This design was run with modified .lib files in place of the original ASAP7 PDK's. Gate delays, capacitances and power were changed (see the excerpt below), so these are not the results of the original ASAP7. The PDK's .lef, .gds and wire RC files are unchanged.

File: src/rtl/lookup2_absorb.sv
// lookup2 message absorber: packs a byte stream into 12-byte blocks, issues mixes, returns the final c.
// Optional build macro LOOKUP2_ABSORB_INITVAL_PORT_EN adds an initval port that replaces INITVAL.
module lookup2_absorb #(
   parameter logic [31:0] INITVAL = 32'h0
) (
   input  logic        CLK,
   input  logic        RST,
`ifdef LOOKUP2_ABSORB_INITVAL_PORT_EN
   input  logic [31:0] initval,
`endif
   input  logic        in_valid,
   output logic        in_ready,
   input  logic [7:0]  in_data,
   input  logic        in_last,
   input  logic        in_empty,
   output logic        mix_start,
   output logic [31:0] mix_a,
   output logic [31:0] mix_b,
   output logic [31:0] mix_c,
   output logic        mix_final,
   input  logic        mix_done,
   input  logic [31:0] res_a,
   input  logic [31:0] res_b,
   input  logic [31:0] res_c,
   output logic        hash_valid,
   output logic [31:0] hash_out,
   output logic [31:0] hash_len
);

   typedef enum logic [2:0] {
      IDLE,
      ABSORB,
      MIX_WAIT,
      FINAL_ISSUE,
      FINAL_WAIT,
      DONE
   } state_t;

   localparam logic [31:0] GOLDEN = 32'h9e3779b9;

   state_t      state;
   logic [31:0] a, b, c, len;
   logic [95:0] blk;
   logic [3:0]  idx;
   logic        pend_final;
   logic        empty_req;

   logic [31:0] init_c;
   logic [31:0] base_a, base_b, base_c, base_len, nlen;
   logic [95:0] base_blk, nblk;
   logic [3:0]  base_idx, nidx;
   logic [31:0] tail_c;
   logic        take;

`ifdef LOOKUP2_ABSORB_INITVAL_PORT_EN
   assign init_c = initval;
`else
   assign init_c = INITVAL;
`endif

   // In IDLE the accepted byte opens a new message, so operands come from the start-of-message values.
   always_comb begin
      base_a   = a;
      base_b   = b;
      base_c   = c;
      base_len = len;
      base_blk = blk;
      base_idx = idx;
      if (state == IDLE) begin
         base_a   = GOLDEN;
         base_b   = GOLDEN;
         base_c   = init_c;
         base_len = '0;
         base_blk = '0;
         base_idx = '0;
      end
      nblk = base_blk;
      nblk[{base_idx, 3'b000} +: 8] = in_data;
      nidx   = base_idx + 4'd1;
      nlen   = base_len + 32'd1;
      // Tail bytes 8..10 sit one byte up in c; the low byte is reserved for the length.
      tail_c = {nblk[87:64], 8'h00};
      take   = in_valid && in_ready && (state == IDLE || state == ABSORB);
   end

   always_ff @(posedge CLK) begin
      if (RST) begin
         state      <= IDLE;
         a          <= '0;
         b          <= '0;
         c          <= '0;
         len        <= '0;
         blk        <= '0;
         idx        <= '0;
         pend_final <= 1'b0;
         empty_req  <= 1'b0;
         in_ready   <= 1'b0;
         mix_start  <= 1'b0;
         mix_final  <= 1'b0;
         mix_a      <= '0;
         mix_b      <= '0;
         mix_c      <= '0;
         hash_valid <= 1'b0;
         hash_out   <= '0;
         hash_len   <= '0;
      end else begin
         mix_start  <= 1'b0;
         hash_valid <= 1'b0;
         case (state)
            IDLE, ABSORB: begin
               if (take) begin
                  a   <= base_a;
                  b   <= base_b;
                  c   <= base_c;
                  blk <= nblk;
                  idx <= nidx;
                  len <= nlen;
                  if (nidx == 4'd12) begin
                     mix_a      <= base_a + nblk[31:0];
                     mix_b      <= base_b + nblk[63:32];
                     mix_c      <= base_c + nblk[95:64];
                     mix_final  <= 1'b0;
                     mix_start  <= 1'b1;
                     pend_final <= in_last;
                     in_ready   <= 1'b0;
                     state      <= MIX_WAIT;
                  end else if (in_last) begin
                     mix_a     <= base_a + nblk[31:0];
                     mix_b     <= base_b + nblk[63:32];
                     mix_c     <= base_c + tail_c + nlen;
                     mix_final <= 1'b1;
                     mix_start <= 1'b1;
                     in_ready  <= 1'b0;
                     state     <= FINAL_ISSUE;
                  end else begin
                     in_ready <= 1'b1;
                     state    <= ABSORB;
                  end
               end else if (state == IDLE && in_empty) begin
                  a         <= GOLDEN;
                  b         <= GOLDEN;
                  c         <= init_c;
                  len       <= '0;
                  blk       <= '0;
                  idx       <= '0;
                  empty_req <= 1'b1;
                  in_ready  <= 1'b0;
                  state     <= ABSORB;
               end else if (state == IDLE) begin
                  in_ready <= 1'b1;
               end else if (empty_req) begin
                  mix_a     <= a;
                  mix_b     <= b;
                  mix_c     <= c + len;
                  mix_final <= 1'b1;
                  mix_start <= 1'b1;
                  empty_req <= 1'b0;
                  state     <= FINAL_ISSUE;
               end
            end
            MIX_WAIT: begin
               if (mix_done) begin
                  a   <= res_a;
                  b   <= res_b;
                  c   <= res_c;
                  blk <= '0;
                  idx <= '0;
                  if (pend_final) begin
                     mix_a      <= res_a;
                     mix_b      <= res_b;
                     mix_c      <= res_c + len;
                     mix_final  <= 1'b1;
                     mix_start  <= 1'b1;
                     pend_final <= 1'b0;
                     state      <= FINAL_ISSUE;
                  end else begin
                     in_ready <= 1'b1;
                     state    <= ABSORB;
                  end
               end
            end
            FINAL_ISSUE: state <= FINAL_WAIT;
            FINAL_WAIT: begin
               if (mix_done) begin
                  hash_out   <= res_c;
                  hash_len   <= len;
                  hash_valid <= 1'b1;
                  state      <= DONE;
               end
            end
            DONE: begin
               in_ready <= 1'b1;
               state    <= IDLE;
            end
            default: state <= IDLE;
         endcase
      end
   end

endmodule
File: config.mk
export PLATFORM = asap7
export DESIGN_NAME = lookup2_absorb
export DESIGN_NICKNAME = d
export VERILOG_FILES = /design/src/rtl/lookup2_absorb.sv
export SDC_FILE = /design/constraint.sdc
export NUM_CORES = 2
export LEC_CHECK = 0
export BUFFER_PORTS_ARGS = -buffer_cell BUFx2_ASAP7_75t_R
export CORE_AREA = 0.8 0.8 29.2 29.4
export CORNER = WC
export DETAILED_ROUTE_END_ITERATION = 7
export DIE_AREA = 0 0 30 30.2
export HOLD_SLACK_MARGIN = 2.0
export PLACE_DENSITY = 0.86
export SETUP_SLACK_MARGIN = 20.0
export SYNTH_ARGS = -nofsm -noshare
export SYNTH_HDL_FRONTEND = slang
export SYNTH_SLANG_ARGS = --single-unit
export WC_NLDM_LIB_FILES = /design/modified/asap7sc7p5t_AO_RVT_SS_nldm_211120.lib /design/modified/asap7sc7p5t_INVBUF_RVT_SS_nldm_220122.lib /design/modified/asap7sc7p5t_OA_RVT_SS_nldm_211120.lib /design/modified/asap7sc7p5t_SIMPLE_RVT_SS_nldm_211120.lib /design/modified/asap7sc7p5t_SEQ_RVT_SS_nldm_220123.lib
File: constraint.sdc
# times in ps, capacitances in fF
create_clock -name CLK -period 1635 [get_ports CLK]
set_input_delay 327 -clock CLK [delete_from_list [all_inputs] [get_ports CLK]]
set_output_delay 327 -clock CLK [all_outputs]
set_load 0.5 [all_outputs]
File: asap7_excerpts/config.mk
# From asap7/config.mk (excerpt)
# The design's config.mk overrides what is set with ?=.
export DONT_USE_CELLS          = *x1p*_ASAP7* *xp*_ASAP7*
export DONT_USE_CELLS          += SDF* ICG*
export MIN_ROUTING_LAYER       ?= M2
export MIN_CLK_ROUTING_LAYER   ?= M4
export MAX_ROUTING_LAYER       ?= M7
File: asap7_excerpts/tech.lef
# From asap7/lef/asap7_tech_1x_201209.lef (excerpt)
LAYER M2
  TYPE ROUTING ;
  DIRECTION HORIZONTAL ;
  WIDTH 0.018 ;
  PITCH 0.045 0.036 ;
END M2
LAYER M3
  TYPE ROUTING ;
  DIRECTION VERTICAL ;
  PITCH 0.036 ;
  WIDTH 0.018 ;
END M3
LAYER M4
  TYPE ROUTING ;
  DIRECTION HORIZONTAL ;
  PITCH 0.048 ;
  WIDTH 0.024 ;
END M4
LAYER M5
  TYPE ROUTING ;
  DIRECTION VERTICAL ;
  PITCH 0.048 ;
  WIDTH 0.024 ;
END M5
LAYER M6
  TYPE ROUTING ;
  DIRECTION HORIZONTAL ;
  PITCH 0.064 ;
  WIDTH 0.032 ;
END M6
LAYER M7
  TYPE ROUTING ;
  DIRECTION VERTICAL ;
  PITCH 0.064 ;
  WIDTH 0.032 ;
  TYPE ROUTING ;
  DIRECTION VERTICAL ;
END M7
# From asap7/lef/asap7sc7p5t_28_R_1x_220121a.lef (excerpt)
SITE asap7sc7p5t
  CLASS CORE ;
  SIZE 0.054 BY 0.270 ;
END asap7sc7p5t
File: asap7_excerpts/setRC.tcl
# From asap7/setRC.tcl (excerpt)
# kohm/um and fF/um, for estimates until the routed wires are extracted.
set_layer_rc -layer M2 -resistance 4.62311E-02 -capacitance 1.84542E-01
set_layer_rc -layer M3 -resistance 3.63251E-02 -capacitance 1.53955E-01
set_layer_rc -layer M4 -resistance 2.03083E-02 -capacitance 1.89434E-01
set_layer_rc -layer M5 -resistance 1.93005E-02 -capacitance 1.71593E-01
set_layer_rc -layer M6 -resistance 1.18619E-02 -capacitance 1.76146E-01
set_layer_rc -layer M7 -resistance 1.25311E-02 -capacitance 1.47030E-01
set_wire_rc -signal -resistance 3.23151E-02 -capacitance 1.73323E-01
set_wire_rc -clock -resistance 5.13971E-02 -capacitance 1.44549E-01
File: asap7_excerpts/modified/cells.lib
/* modified .lib (not the original values) */
/* An excerpt, not the whole library; the values are the modified ones that the flow read. Cells:
   for some kinds of gate, the type with the most instances after synthesis. It also covers part of
   the worst setup path after synthesis. Some of that path's arcs have their delay table, with only
   the index points near the path's slews and loads. Where several tables fit an arc's edges, the
   slowest sets its delay; tables that set no delay on this path are left out. Further tables are
   examples, with their first few index points only. All files have the units and conditions of the
   first. Other cells, attributes and tables are omitted. */
/* /design/modified/asap7sc7p5t_AO_RVT_SS_nldm_211120.lib (modified) */
library (asap7sc7p5t_AO_RVT_SS_nldm_211120) {
  delay_model : table_lookup;
  capacitive_load_unit (1,ff);
  leakage_power_unit : "1pW";
  time_unit : "1ps";
  voltage_unit : "1V";
  nom_voltage : 0.63;
  lu_table_template (delay_template_7x7_x1) {
    variable_1 : input_net_transition;
    variable_2 : total_output_net_capacitance;
  }
  cell (AO21x1_ASAP7_75t_R) {
    area : 0.08748;
    leakage_power () {
      value : 1451.97;
    }
    pin (Y) {
      direction : output;
      function : "(A1 * A2) + (B)";
    }
    pin (A1) {
      direction : input;
      capacitance : 0.40646;
    }
    pin (A2) {
      direction : input;
      capacitance : 0.417319;
    }
    pin (B) {
      direction : input;
      capacitance : 0.418021;
    }
  }
  cell (AO32x1_ASAP7_75t_R) {
    area : 0.11664;
    pin (Y) {
      direction : output;
      function : "(A1 * A2 * A3) + (B1 * B2)";
      timing () {
        related_pin : "B2";
        timing_sense : positive_unate;
        timing_type : combinational;
        when : "(A1 * A2 * !A3 * B1)";
        cell_rise (delay_template_7x7_x1) {
          index_1 ("10, 20, 40");
          index_2 ("0.72, 1.44");
          values ( \
            "17.6974, 20.8753", \
            "18.99, 22.1716", \
            "21.5803, 24.7665" \
          );
        }
      }
    }
    pin (A1) {
      direction : input;
      capacitance : 0.368913;
    }
    pin (A2) {
      direction : input;
      capacitance : 0.302455;
    }
    pin (A3) {
      direction : input;
      capacitance : 0.340612;
    }
    pin (B1) {
      direction : input;
      capacitance : 0.32816;
    }
    pin (B2) {
      direction : input;
      capacitance : 0.294744;
    }
  }
}
/* /design/modified/asap7sc7p5t_INVBUF_RVT_SS_nldm_220122.lib (modified) */
library (asap7sc7p5t_INVBUF_RVT_SS_nldm_211120) {
  lu_table_template (delay_template_7x7_x1) {
    variable_1 : input_net_transition;
    variable_2 : total_output_net_capacitance;
  }
  cell (BUFx2_ASAP7_75t_R) {
    area : 0.0729;
    leakage_power () {
      value : 1565.3;
    }
    pin (Y) {
      direction : output;
      function : "A";
    }
    pin (A) {
      direction : input;
      capacitance : 0.43559;
    }
  }
  cell (BUFx3_ASAP7_75t_R) {
    area : 0.08748;
    pin (Y) {
      direction : output;
      function : "A";
      timing () {
        related_pin : "A";
        timing_sense : positive_unate;
        timing_type : combinational;
        cell_fall (delay_template_7x7_x1) {
          index_1 ("10, 20");
          index_2 ("2.88, 5.76");
          values ( \
            "19.0838, 22.6936", \
            "21.4248, 25.0435" \
          );
        }
      }
    }
    pin (A) {
      direction : input;
      capacitance : 0.505428;
    }
  }
  cell (INVx1_ASAP7_75t_R) {
    area : 0.04374;
    leakage_power () {
      value : 523.297;
    }
    pin (Y) {
      direction : output;
      function : "!A";
      timing () {
        related_pin : "A";
        timing_sense : negative_unate;
        timing_type : combinational;
        cell_fall (delay_template_7x7_x1) {
          index_1 ("10, 20");
          index_2 ("0.72, 1.44, 2.88");
          values ( \
            "5.42079, 7.2765, 11.0762", \
            "7.1935, 9.32213, 13.0997" \
          );
        }
      }
    }
    pin (A) {
      direction : input;
      capacitance : 0.422499;
    }
  }
}
/* /design/modified/asap7sc7p5t_OA_RVT_SS_nldm_211120.lib (modified) */
library (asap7sc7p5t_OA_RVT_SS_nldm_211120) {
  lu_table_template (delay_template_7x7_x1) {
    variable_1 : input_net_transition;
    variable_2 : total_output_net_capacitance;
  }
  cell (OA211x2_ASAP7_75t_R) {
    area : 0.11664;
    leakage_power () {
      value : 1683.54;
    }
    pin (Y) {
      direction : output;
      function : "(A1 * B * C) + (A2 * B * C)";
      timing () {
        related_pin : "A2";
        timing_sense : positive_unate;
        timing_type : combinational;
        cell_fall (delay_template_7x7_x1) {
          index_1 ("5, 10, 20");
          index_2 ("1.44, 2.88");
          values ( \
            "27.7396, 31.2287", \
            "28.5037, 31.9897", \
            "29.8981, 33.3758" \
          );
        }
      }
    }
    pin (A1) {
      direction : input;
      capacitance : 0.38464;
    }
    pin (A2) {
      direction : input;
      capacitance : 0.409193;
    }
    pin (B) {
      direction : input;
      capacitance : 0.310201;
    }
    pin (C) {
      direction : input;
      capacitance : 0.318883;
    }
  }
}
/* /design/modified/asap7sc7p5t_SIMPLE_RVT_SS_nldm_211120.lib (modified) */
library (asap7sc7p5t_SIMPLE_RVT_SS_nldm_211120) {
  lu_table_template (delay_template_7x7_x1) {
    variable_1 : input_net_transition;
    variable_2 : total_output_net_capacitance;
  }
  power_lut_template (power_template_7x7_x1) {
    variable_1 : input_transition_time;
    variable_2 : total_output_net_capacitance;
  }
  cell (AND2x2_ASAP7_75t_R) {
    area : 0.08748;
    leakage_power () {
      value : 2552.06;
    }
    pin (Y) {
      direction : output;
      function : "(A * B)";
      timing () {
        related_pin : "A";
        timing_sense : positive_unate;
        timing_type : combinational;
        cell_rise (delay_template_7x7_x1) {
          index_1 ("5, 10");
          index_2 ("1.44, 2.88");
          values ( \
            "15.8657, 19.0469", \
            "16.6652, 19.8449" \
          );
        }
      }
      internal_power () {
        related_pin : "B";
        rise_power (power_template_7x7_x1) {
          index_1 ("5, 10");
          index_2 ("1.44, 2.88");
          values ( \
            "0.206884, 0.215898", \
            "0.204353, 0.212771" \
          );
        }
      }
    }
    pin (A) {
      direction : input;
      capacitance : 0.304297;
    }
    pin (B) {
      direction : input;
      capacitance : 0.333464;
    }
  }
  cell (FAx1_ASAP7_75t_R) {
    area : 0.20412;
    pin (CON) {
      direction : output;
      function : "(!A * !B) + (!A * !CI) + (!B * !CI)";
    }
    pin (SN) {
      direction : output;
      function : "(A * B * !CI) + (A * !B * CI) + (!A * B * CI) + (!A * !B * !CI)";
      timing () {
        related_pin : "B";
        timing_sense : non_unate;
        timing_type : combinational;
        cell_fall (delay_template_7x7_x1) {
          index_1 ("5, 10, 20");
          index_2 ("1.44, 2.88, 5.76");
          values ( \
            "50.9123, 78.9248, 134.372", \
            "51.6328, 79.7453, 135.206", \
            "53.3576, 81.6864, 137.123" \
          );
        }
      }
    }
    pin (A) {
      direction : input;
      capacitance : 1.21062;
    }
    pin (B) {
      direction : input;
      capacitance : 1.32463;
    }
    pin (CI) {
      direction : input;
      capacitance : 1.00519;
    }
  }
  cell (MAJx2_ASAP7_75t_R) {
    area : 0.13122;
    leakage_power () {
      value : 1614.39;
    }
    pin (Y) {
      direction : output;
      function : "(A * B) + (A * C) + (B * C)";
    }
    pin (A) {
      direction : input;
      capacitance : 0.400234;
    }
    pin (B) {
      direction : input;
      capacitance : 0.753286;
    }
    pin (C) {
      direction : input;
      capacitance : 0.635487;
    }
  }
  cell (NAND2x1_ASAP7_75t_R) {
    area : 0.08748;
    leakage_power () {
      value : 1152.49;
    }
    pin (Y) {
      direction : output;
      function : "(!A) + (!B)";
      timing () {
        related_pin : "A";
        timing_sense : negative_unate;
        timing_type : combinational;
        cell_rise (delay_template_7x7_x1) {
          index_1 ("5, 10, 20");
          index_2 ("0.72, 1.44");
          values ( \
            "8.00099, 10.538", \
            "8.87983, 11.4386", \
            "10.7708, 13.314" \
          );
        }
      }
    }
    pin (A) {
      direction : input;
      capacitance : 0.628931;
    }
    pin (B) {
      direction : input;
      capacitance : 0.628622;
    }
  }
  cell (NOR2x1_ASAP7_75t_R) {
    area : 0.08748;
    leakage_power () {
      value : 1068.5;
    }
    pin (Y) {
      direction : output;
      function : "(!A * !B)";
      timing () {
        related_pin : "A";
        timing_sense : negative_unate;
        timing_type : combinational;
        cell_rise (delay_template_7x7_x1) {
          index_1 ("5, 10, 20");
          index_2 ("0.72, 1.44, 2.88");
          values ( \
            "6.97235, 9.2974, 13.8968", \
            "7.7884, 10.1307, 14.749", \
            "9.2011, 11.5609, 16.2072" \
          );
        }
      }
    }
    pin (A) {
      direction : input;
      capacitance : 0.770968;
    }
    pin (B) {
      direction : input;
      capacitance : 0.783636;
    }
  }
  cell (OR2x2_ASAP7_75t_R) {
    area : 0.08748;
    leakage_power () {
      value : 1649.88;
    }
    pin (Y) {
      direction : output;
      function : "(A) + (B)";
    }
    pin (A) {
      direction : input;
      capacitance : 0.463573;
    }
    pin (B) {
      direction : input;
      capacitance : 0.477085;
    }
  }
  cell (OR3x1_ASAP7_75t_R) {
    area : 0.08748;
    pin (Y) {
      direction : output;
      function : "(A) + (B) + (C)";
      timing () {
        related_pin : "B";
        timing_sense : positive_unate;
        timing_type : combinational;
        cell_fall (delay_template_7x7_x1) {
          index_1 ("10, 20, 40, 80, 160");
          index_2 ("1.44, 2.88, 5.76");
          values ( \
            "46.0901, 54.5722, 69.1455", \
            "48.071, 56.5577, 71.1354", \
            "52.176, 60.6266, 75.2196", \
            "59.4338, 68.187, 82.9005", \
            "69.8557, 78.9069, 94.0583" \
          );
        }
      }
    }
    pin (A) {
      direction : input;
      capacitance : 0.538195;
    }
    pin (B) {
      direction : input;
      capacitance : 0.500685;
    }
    pin (C) {
      direction : input;
      capacitance : 0.501196;
    }
  }
  cell (XNOR2x2_ASAP7_75t_R) {
    area : 0.16038;
    leakage_power () {
      value : 2427.17;
    }
    pin (Y) {
      direction : output;
      function : "(A * B) + (!A * !B)";
      internal_power () {
        related_pin : "B";
        when : "!A";
        rise_power (power_template_7x7_x1) {
          index_1 ("5, 10");
          index_2 ("1.44, 2.88, 5.76");
          values ( \
            "0.40611, 0.411904, 0.417513", \
            "0.402394, 0.408066, 0.413696" \
          );
        }
      }
    }
    pin (A) {
      direction : input;
      capacitance : 0.75784;
    }
    pin (B) {
      direction : input;
      capacitance : 0.721384;
    }
  }
  cell (XOR2x2_ASAP7_75t_R) {
    area : 0.16038;
    pin (Y) {
      direction : output;
      function : "(A * !B) + (!A * B)";
      timing () {
        related_pin : "B";
        timing_sense : negative_unate;
        timing_type : combinational;
        when : "A";
        cell_rise (delay_template_7x7_x1) {
          index_1 ("20, 40, 80, 160");
          index_2 ("1.44, 2.88, 5.76");
          values ( \
            "34.1067, 37.9359, 44.5277", \
            "38.3573, 42.1759, 48.7788", \
            "44.6963, 48.5053, 55.1196", \
            "53.6617, 57.5139, 64.1165" \
          );
        }
      }
    }
    pin (A) {
      direction : input;
      capacitance : 0.711694;
    }
    pin (B) {
      direction : input;
      capacitance : 0.756971;
    }
  }
}
/* /design/modified/asap7sc7p5t_SEQ_RVT_SS_nldm_220123.lib (modified) */
library (asap7sc7p5t_SEQ_RVT_SS_nldm_220123) {
  lu_table_template (delay_template_7x7) {
    variable_1 : input_net_transition;
    variable_2 : total_output_net_capacitance;
  }
  power_lut_template (passive_power_template_7x1) {
    variable_1 : input_transition_time;
  }
  cell (DFFHQNx1_ASAP7_75t_R) {
    area : 0.2916;
    leakage_power () {
      value : 2487.11;
    }
    pin (QN) {
      direction : output;
      function : "IQN";
      timing () {
        related_pin : "CLK";
        timing_sense : non_unate;
        timing_type : rising_edge;
        cell_fall (delay_template_7x7) {
          index_1 ("5, 10");
          index_2 ("0.72, 1.44");
          values ( \
            "44.8131, 50.2135", \
            "45.9915, 51.3891" \
          );
        }
      }
    }
    pin (CLK) {
      direction : input;
      capacitance : 0.375176;
      internal_power () {
        when : "(!D * !QN)";
        fall_power (passive_power_template_7x1) {
          index_1 ("5, 10");
          values ( \
            "0.573154, 0.570483" \
          );
        }
      }
    }
    pin (D) {
      direction : input;
      capacitance : 0.44077;
    }
    ff (IQN,IQNN) {
      clocked_on : "CLK";
      next_state : "!D";
    }
  }
}
Results with the modified .lib:
======== Cells and area after synthesis, for the excerpt's cell types ========
cells by type
  cell              count  area of all instances (µm²)
  BUFx2             466    33.971
  INVx1             459    20.077
  AND2x2            398    34.817
  DFFHQNx1          397    115.765
  AO21x1            324    28.344
  OA211x2           258    30.093
  NAND2x1           247    21.608
  XNOR2x2           212    34.001
  MAJx2             145    19.027
  XOR2x2            140    22.453
  OR2x2             133    11.635
  NOR2x1            126    11.022
  OR3x1             112    9.798
  AO32x1            84     9.798
  FAx1              33     6.736
  BUFx3             2      0.175
  other types (23)  861    107.659
  total             4397   516.978

======== Worst setup path after synthesis, arc by arc ========
Ideal clock, no wire load.
launch
  path type ............................... register to register
  launch clock arrival .................... 0.0 ps
arcs
  cell      arc        edge in and out  input slew (ps)  load (fF)  cell delay (ps)
  DFFHQNx1  CLK -> QN  rise -> fall     0.0              0.51       42.0
  BUFx3     A -> Y     fall -> fall     18.0             4.69       23.2
  OR3x1     B -> Y     fall -> fall     14.8             1.94       50.0
  OR5x1     E -> Y     fall -> fall     29.1             0.44       68.0
  BUFx2     A -> Y     fall -> fall     21.6             4.16       26.7
  OR4x1     C -> Y     fall -> fall     17.9             3.31       72.6
  OR3x1     B -> Y     fall -> fall     45.3             3.14       63.0
  OR5x1     B -> Y     fall -> fall     40.0             2.15       77.4
  OR3x1     C -> Y     fall -> fall     39.0             3.02       61.1
  OR3x1     C -> Y     fall -> fall     38.7             2.10       55.8
  OR2x2     B -> Y     fall -> fall     30.5             1.18       38.6
  XNOR2x2   A -> Y     fall -> rise     15.5             2.10       31.1
  FAx1      B -> SN    rise -> fall     15.5             2.26       68.6
  XOR2x2    B -> Y     fall -> rise     50.4             1.81       41.0
  INVx1     A -> Y     rise -> fall     15.2             0.42       5.5
  OR5x1     C -> Y     fall -> fall     4.9              0.46       60.8
  OA21x2    A2 -> Y    fall -> fall     21.9             0.76       21.8
  XNOR2x2   A -> Y     fall -> fall     8.3              0.41       24.1
  OA211x2   A2 -> Y    fall -> fall     8.8              0.65       26.4
  AOI211x1  B -> Y     fall -> rise     11.7             0.29       8.7
  AO32x1    B2 -> Y    rise -> rise     11.1             0.44       16.6
  BUFx2     A -> Y     rise -> rise     9.2              0.44       14.3
end of the path
  arrival time ............................ 897.3 ps
  data required time ...................... 1617.8 ps
  path slack .............................. 720.5 ps

Results with the modified .lib:
==> impl_metrics.py <==
metrics = {
    "floorplan": {
        "std_cell_rows": 105,
        "die_height_um": 30.2,
        "die_w_um": 30,
        "ios": 274,
        "initial_utilization_pct": 64.3,
        "dieArea_um2": 906,
        "design.core.area_um2": 804,
    },
    "min_path": {
        "min_path_type": "reg2reg",
    },
    "setup_path": {
        "worstPathMaxFanout": 11,
        "worstSetupEndpoint": "mix_c[30]",
        "cp.arrival_ps": 1069,
        "reg2reg_from": "len[0]",
        "crit_chain": "OR3x1, OR5x1, OR4x1, OR3x1, OR5x1, OR3x1, OR3x1, OR2x2, XNOR2x2, FAx1, XOR2x2, INVx1, OR5x1, OA21x2, XNOR2x2, OA211x2, AOI211x1, AO32x1",
        "end_kind": "register",
        "startpoint": "len[0]",
        "rr_endpoint": "mix_c[30]",
        "critPathKind": "reg2reg",
        "rr_worst_depth": 18,
        "critPathLaunchType": "register",
        "cp.required_ps": 1706,
        "worst_path_max_delay_cell": "OR5x1",
        "max_stage_delay_ps": 104,
        "cp_common_cell": "OR3x1",
        "worst-r2r-setup-slack_ps": 636,
    },
    "sta": {
        "period_minus_slack_ps": 999,
        "slew_headroom_pct": 16.6,
        "timing.final.ws_setup_ps": 636,
        "grt_setup_unrepaired": "false",
        "fin_worst_skew_ps": 9.58,
        "clock.fmax_ghz": 1.00,
        "tightest_slew_ps": 267,
        "finalSetupViolations": 0,
        "period_share_pct": 61.1,
        "whs_ps": 47.4,
        "maxSlewViolCount": 0,
        "timing_hold_violations_final": 0,
        "fin_setup_tns_ps": 0,
    },
    "grt": {
        "grt_first_pass_wirelength_um": 20100,
        "grt_max_degree": 187,
        "grt_use_total_pct": 17.6,
        "grt.overflow.total": 0,
        "grt_pass1_vias": 34900,
    },
    "logic_synthesis": {
        "syn_inst": 4397,
        "synth-main-ff-cell": "DFFHQNx1",
        "async_flop_share_pct": 0,
        "ys_types": 39,
        "synth_area_um2": 517,
        "synth-seq-area-share_pct": 22.4,
        "yosys_warnings": 1,
        "syn_area_per_cell_um2": 0.118,
        "syn_nets": 4540,
        "ys_seq_elements": 397,
    },
    "clocking": {
        "ctsResizeCount": 0,
        "cts_hold_buf": 0,
        "clock_sinks": 397,
        "cts-root-buf": "BUFx8",
        "cts.path.max_buffers": 3,
        "cts_tree": "done",
        "clk_pin_slew_ps": 15,
        "cts-htree-levels": 1,
        "post-cts-setup-buffers": 0,
        "numCtsBuffers": 25,
        "clock_latency_ps": 86,
    },
    "status": {
        "status": "finished, final reports clean",
    },
    "detailed_routing": {
        "first_pass_iters": 5,
        "wl_per_cell_um": 3.01,
        "routed_wl_um": 13700,
        "drtAntennaViolNets": 0,
        "vias": 40900,
        "via_per_inst": 9.01,
        "dr.first_iter.drc_count": 1308,
        "remaining_drc_errors": 0,
    },
    "placement": {
        "hpwl_um": 9800,
        "pre_cts_slack_ps": 656,
        "globalplace.congestion": 0.649,
        "io_buffers": 273,
    },
    "power": {
        "p_per_area_nw_per_um2": 1990,
        "power_uw": 1040,
        "leakagePower_uw": 6.34,
        "irDropWorstVdd_mv": 1.29,
    },
    "final_layout": {
        "drive_above_1_share_pct": 44.3,
        "area_growth_pct": 1.52,
        "diodes": 0,
        "utilization_pct": 65.3,
        "nets": 4404,
    },
    "run": {
        "maxCapViolCount": 0,
    },
}
[stage by stage]
step           area, µm²  instances
2_1_floorplan        517       4397
3_3_place_gp         514       4496
3_5_place_dp         514       4496
4_1_cts              524       4542
5_1_grt              525       4543
6_report             525       4543
[state kept, by name, summed over array words and instances, names as in the netlist]
name and flops:
blk 96, hash_len 32, mix_start 1, pend_final 1, mix_final 1, idx 4, empty_req 1, in_ready 1
state 3, a 32, len 32, b 32, hash_out 32, mix_c 32, hash_valid 1, mix_b 32
c 32, mix_a 32
[worst min-delay path by stage]
stage,from,to,slack [ps],cells after the start
finish,mix_a[1],mix_a[1],47,1
detailed placement,mix_c[9],mix_c[9],47,1
floorplan,mix_a[16],mix_a[16],45,1
CTS,mix_a[1],mix_a[1],48,1
global route,mix_c[9],mix_c[9],49,1
global placement,mix_a[1],mix_a[1],47,1
[layer usage]
metal	GRT usage, %	wire (µm)
M6	0	11
M3	34.1	6270
M7	0	0
M2	41.4	4230
M4	7.81	2860
M5	2.41	312
[Yosys cell counts (all sizes together) (29+ instances only)]
master | n | area [µm²]
OAI21 | 65 | 7.58
OA211 | 258 | 30.1
NAND2 | 247 | 21.6
AND4 | 36 | 3.67
AO32 | 84 | 9.80
AOI211 | 29 | 5.07
MAJ | 145 | 19.0
OAI22 | 56 | 8.16
AND3 | 106 | 9.27
DFFHQN | 397 | 116
AO21 | 324 | 28.3
AO22 | 80 | 10.5
INV | 459 | 20.1
OR2 | 133 | 11.6
AO221 | 84 | 12.2
OA21 | 188 | 19.2
AOI21 | 52 | 6.07
XNOR2 | 213 | 34.2
OR3 | 112 | 9.80
NOR2 | 126 | 11.0
XOR2 | 140 | 22.5
BUF | 468 | 34.1
FA | 33 | 6.74
AND2 | 398 | 34.8
[kinds of logic (layout without fill, tap and decap cells)]
kind of cell	Yosys count	after routing	share of synthesized area, %
compound gates	1314	1314	29.9
simple gates	1228	1228	21.3
buf+inv	927	810	10.5
flops	397	397	22.4
xor+xnor	353	353	11.0
fa+ha+maj	178	178	4.98
[power by group]
| group | internal [µW] | total [µW] | switching [µW] |
|---|---|---|---|
| clock network | 126 | 206 | 79.3 |
| logic | 243 | 460 | 212 |
| registers | 356 | 379 | 22.1 |
| total | 725 | 1040 | 313 |
[worst max-delay path, delay by kind of cell, from the launching register on]
family,cells,cell delay [ps]
AOI/OAI and AO/OA,4,77
xor gates and xnor gates,3,103
adders and majority gates,1,74
buffers and inverters,1,6
DFF,1,78
and+or+nand+nor,9,639
[cell usage in the layout, fill, tap and decap left out, drive strengths merged, types with 5 or more instances in the layout]
cell / count
AOI211: 29
DFFHQN: 397
OR3: 112
OA21: 188
OAI22: 56
FA: 33
INV: 475
AO221: 84
OA31: 20
NAND2: 247
NAND3: 5
AO21: 324
OA22: 25
AOI22: 17
OR2: 133
AND5: 11
OAI21: 65
XOR2: 140
OR5: 25
AND2: 398
AO22: 80
OR4: 27
AND3: 106
AO32: 84
XNOR2: 213
OA211: 258
MAJ: 145
AO211: 12
BUF: 332
AND4: 36
AOI21: 52
AOI221: 6
AO31: 12
NOR2: 126
[area by class of cell]
cell class,instances,area (µm²)
Multi-Input combinational cell,3073,347
Fill cell,4070,279
Sequential cell,397,116
Timing Repair Buffer,305,23.5
Inverter,459,20.1
Clock buffer,27,8.46
Tap cell,263,7.67
Clock inverter,19,2.36
No activity file was read; power rests on OpenSTA's default activity.
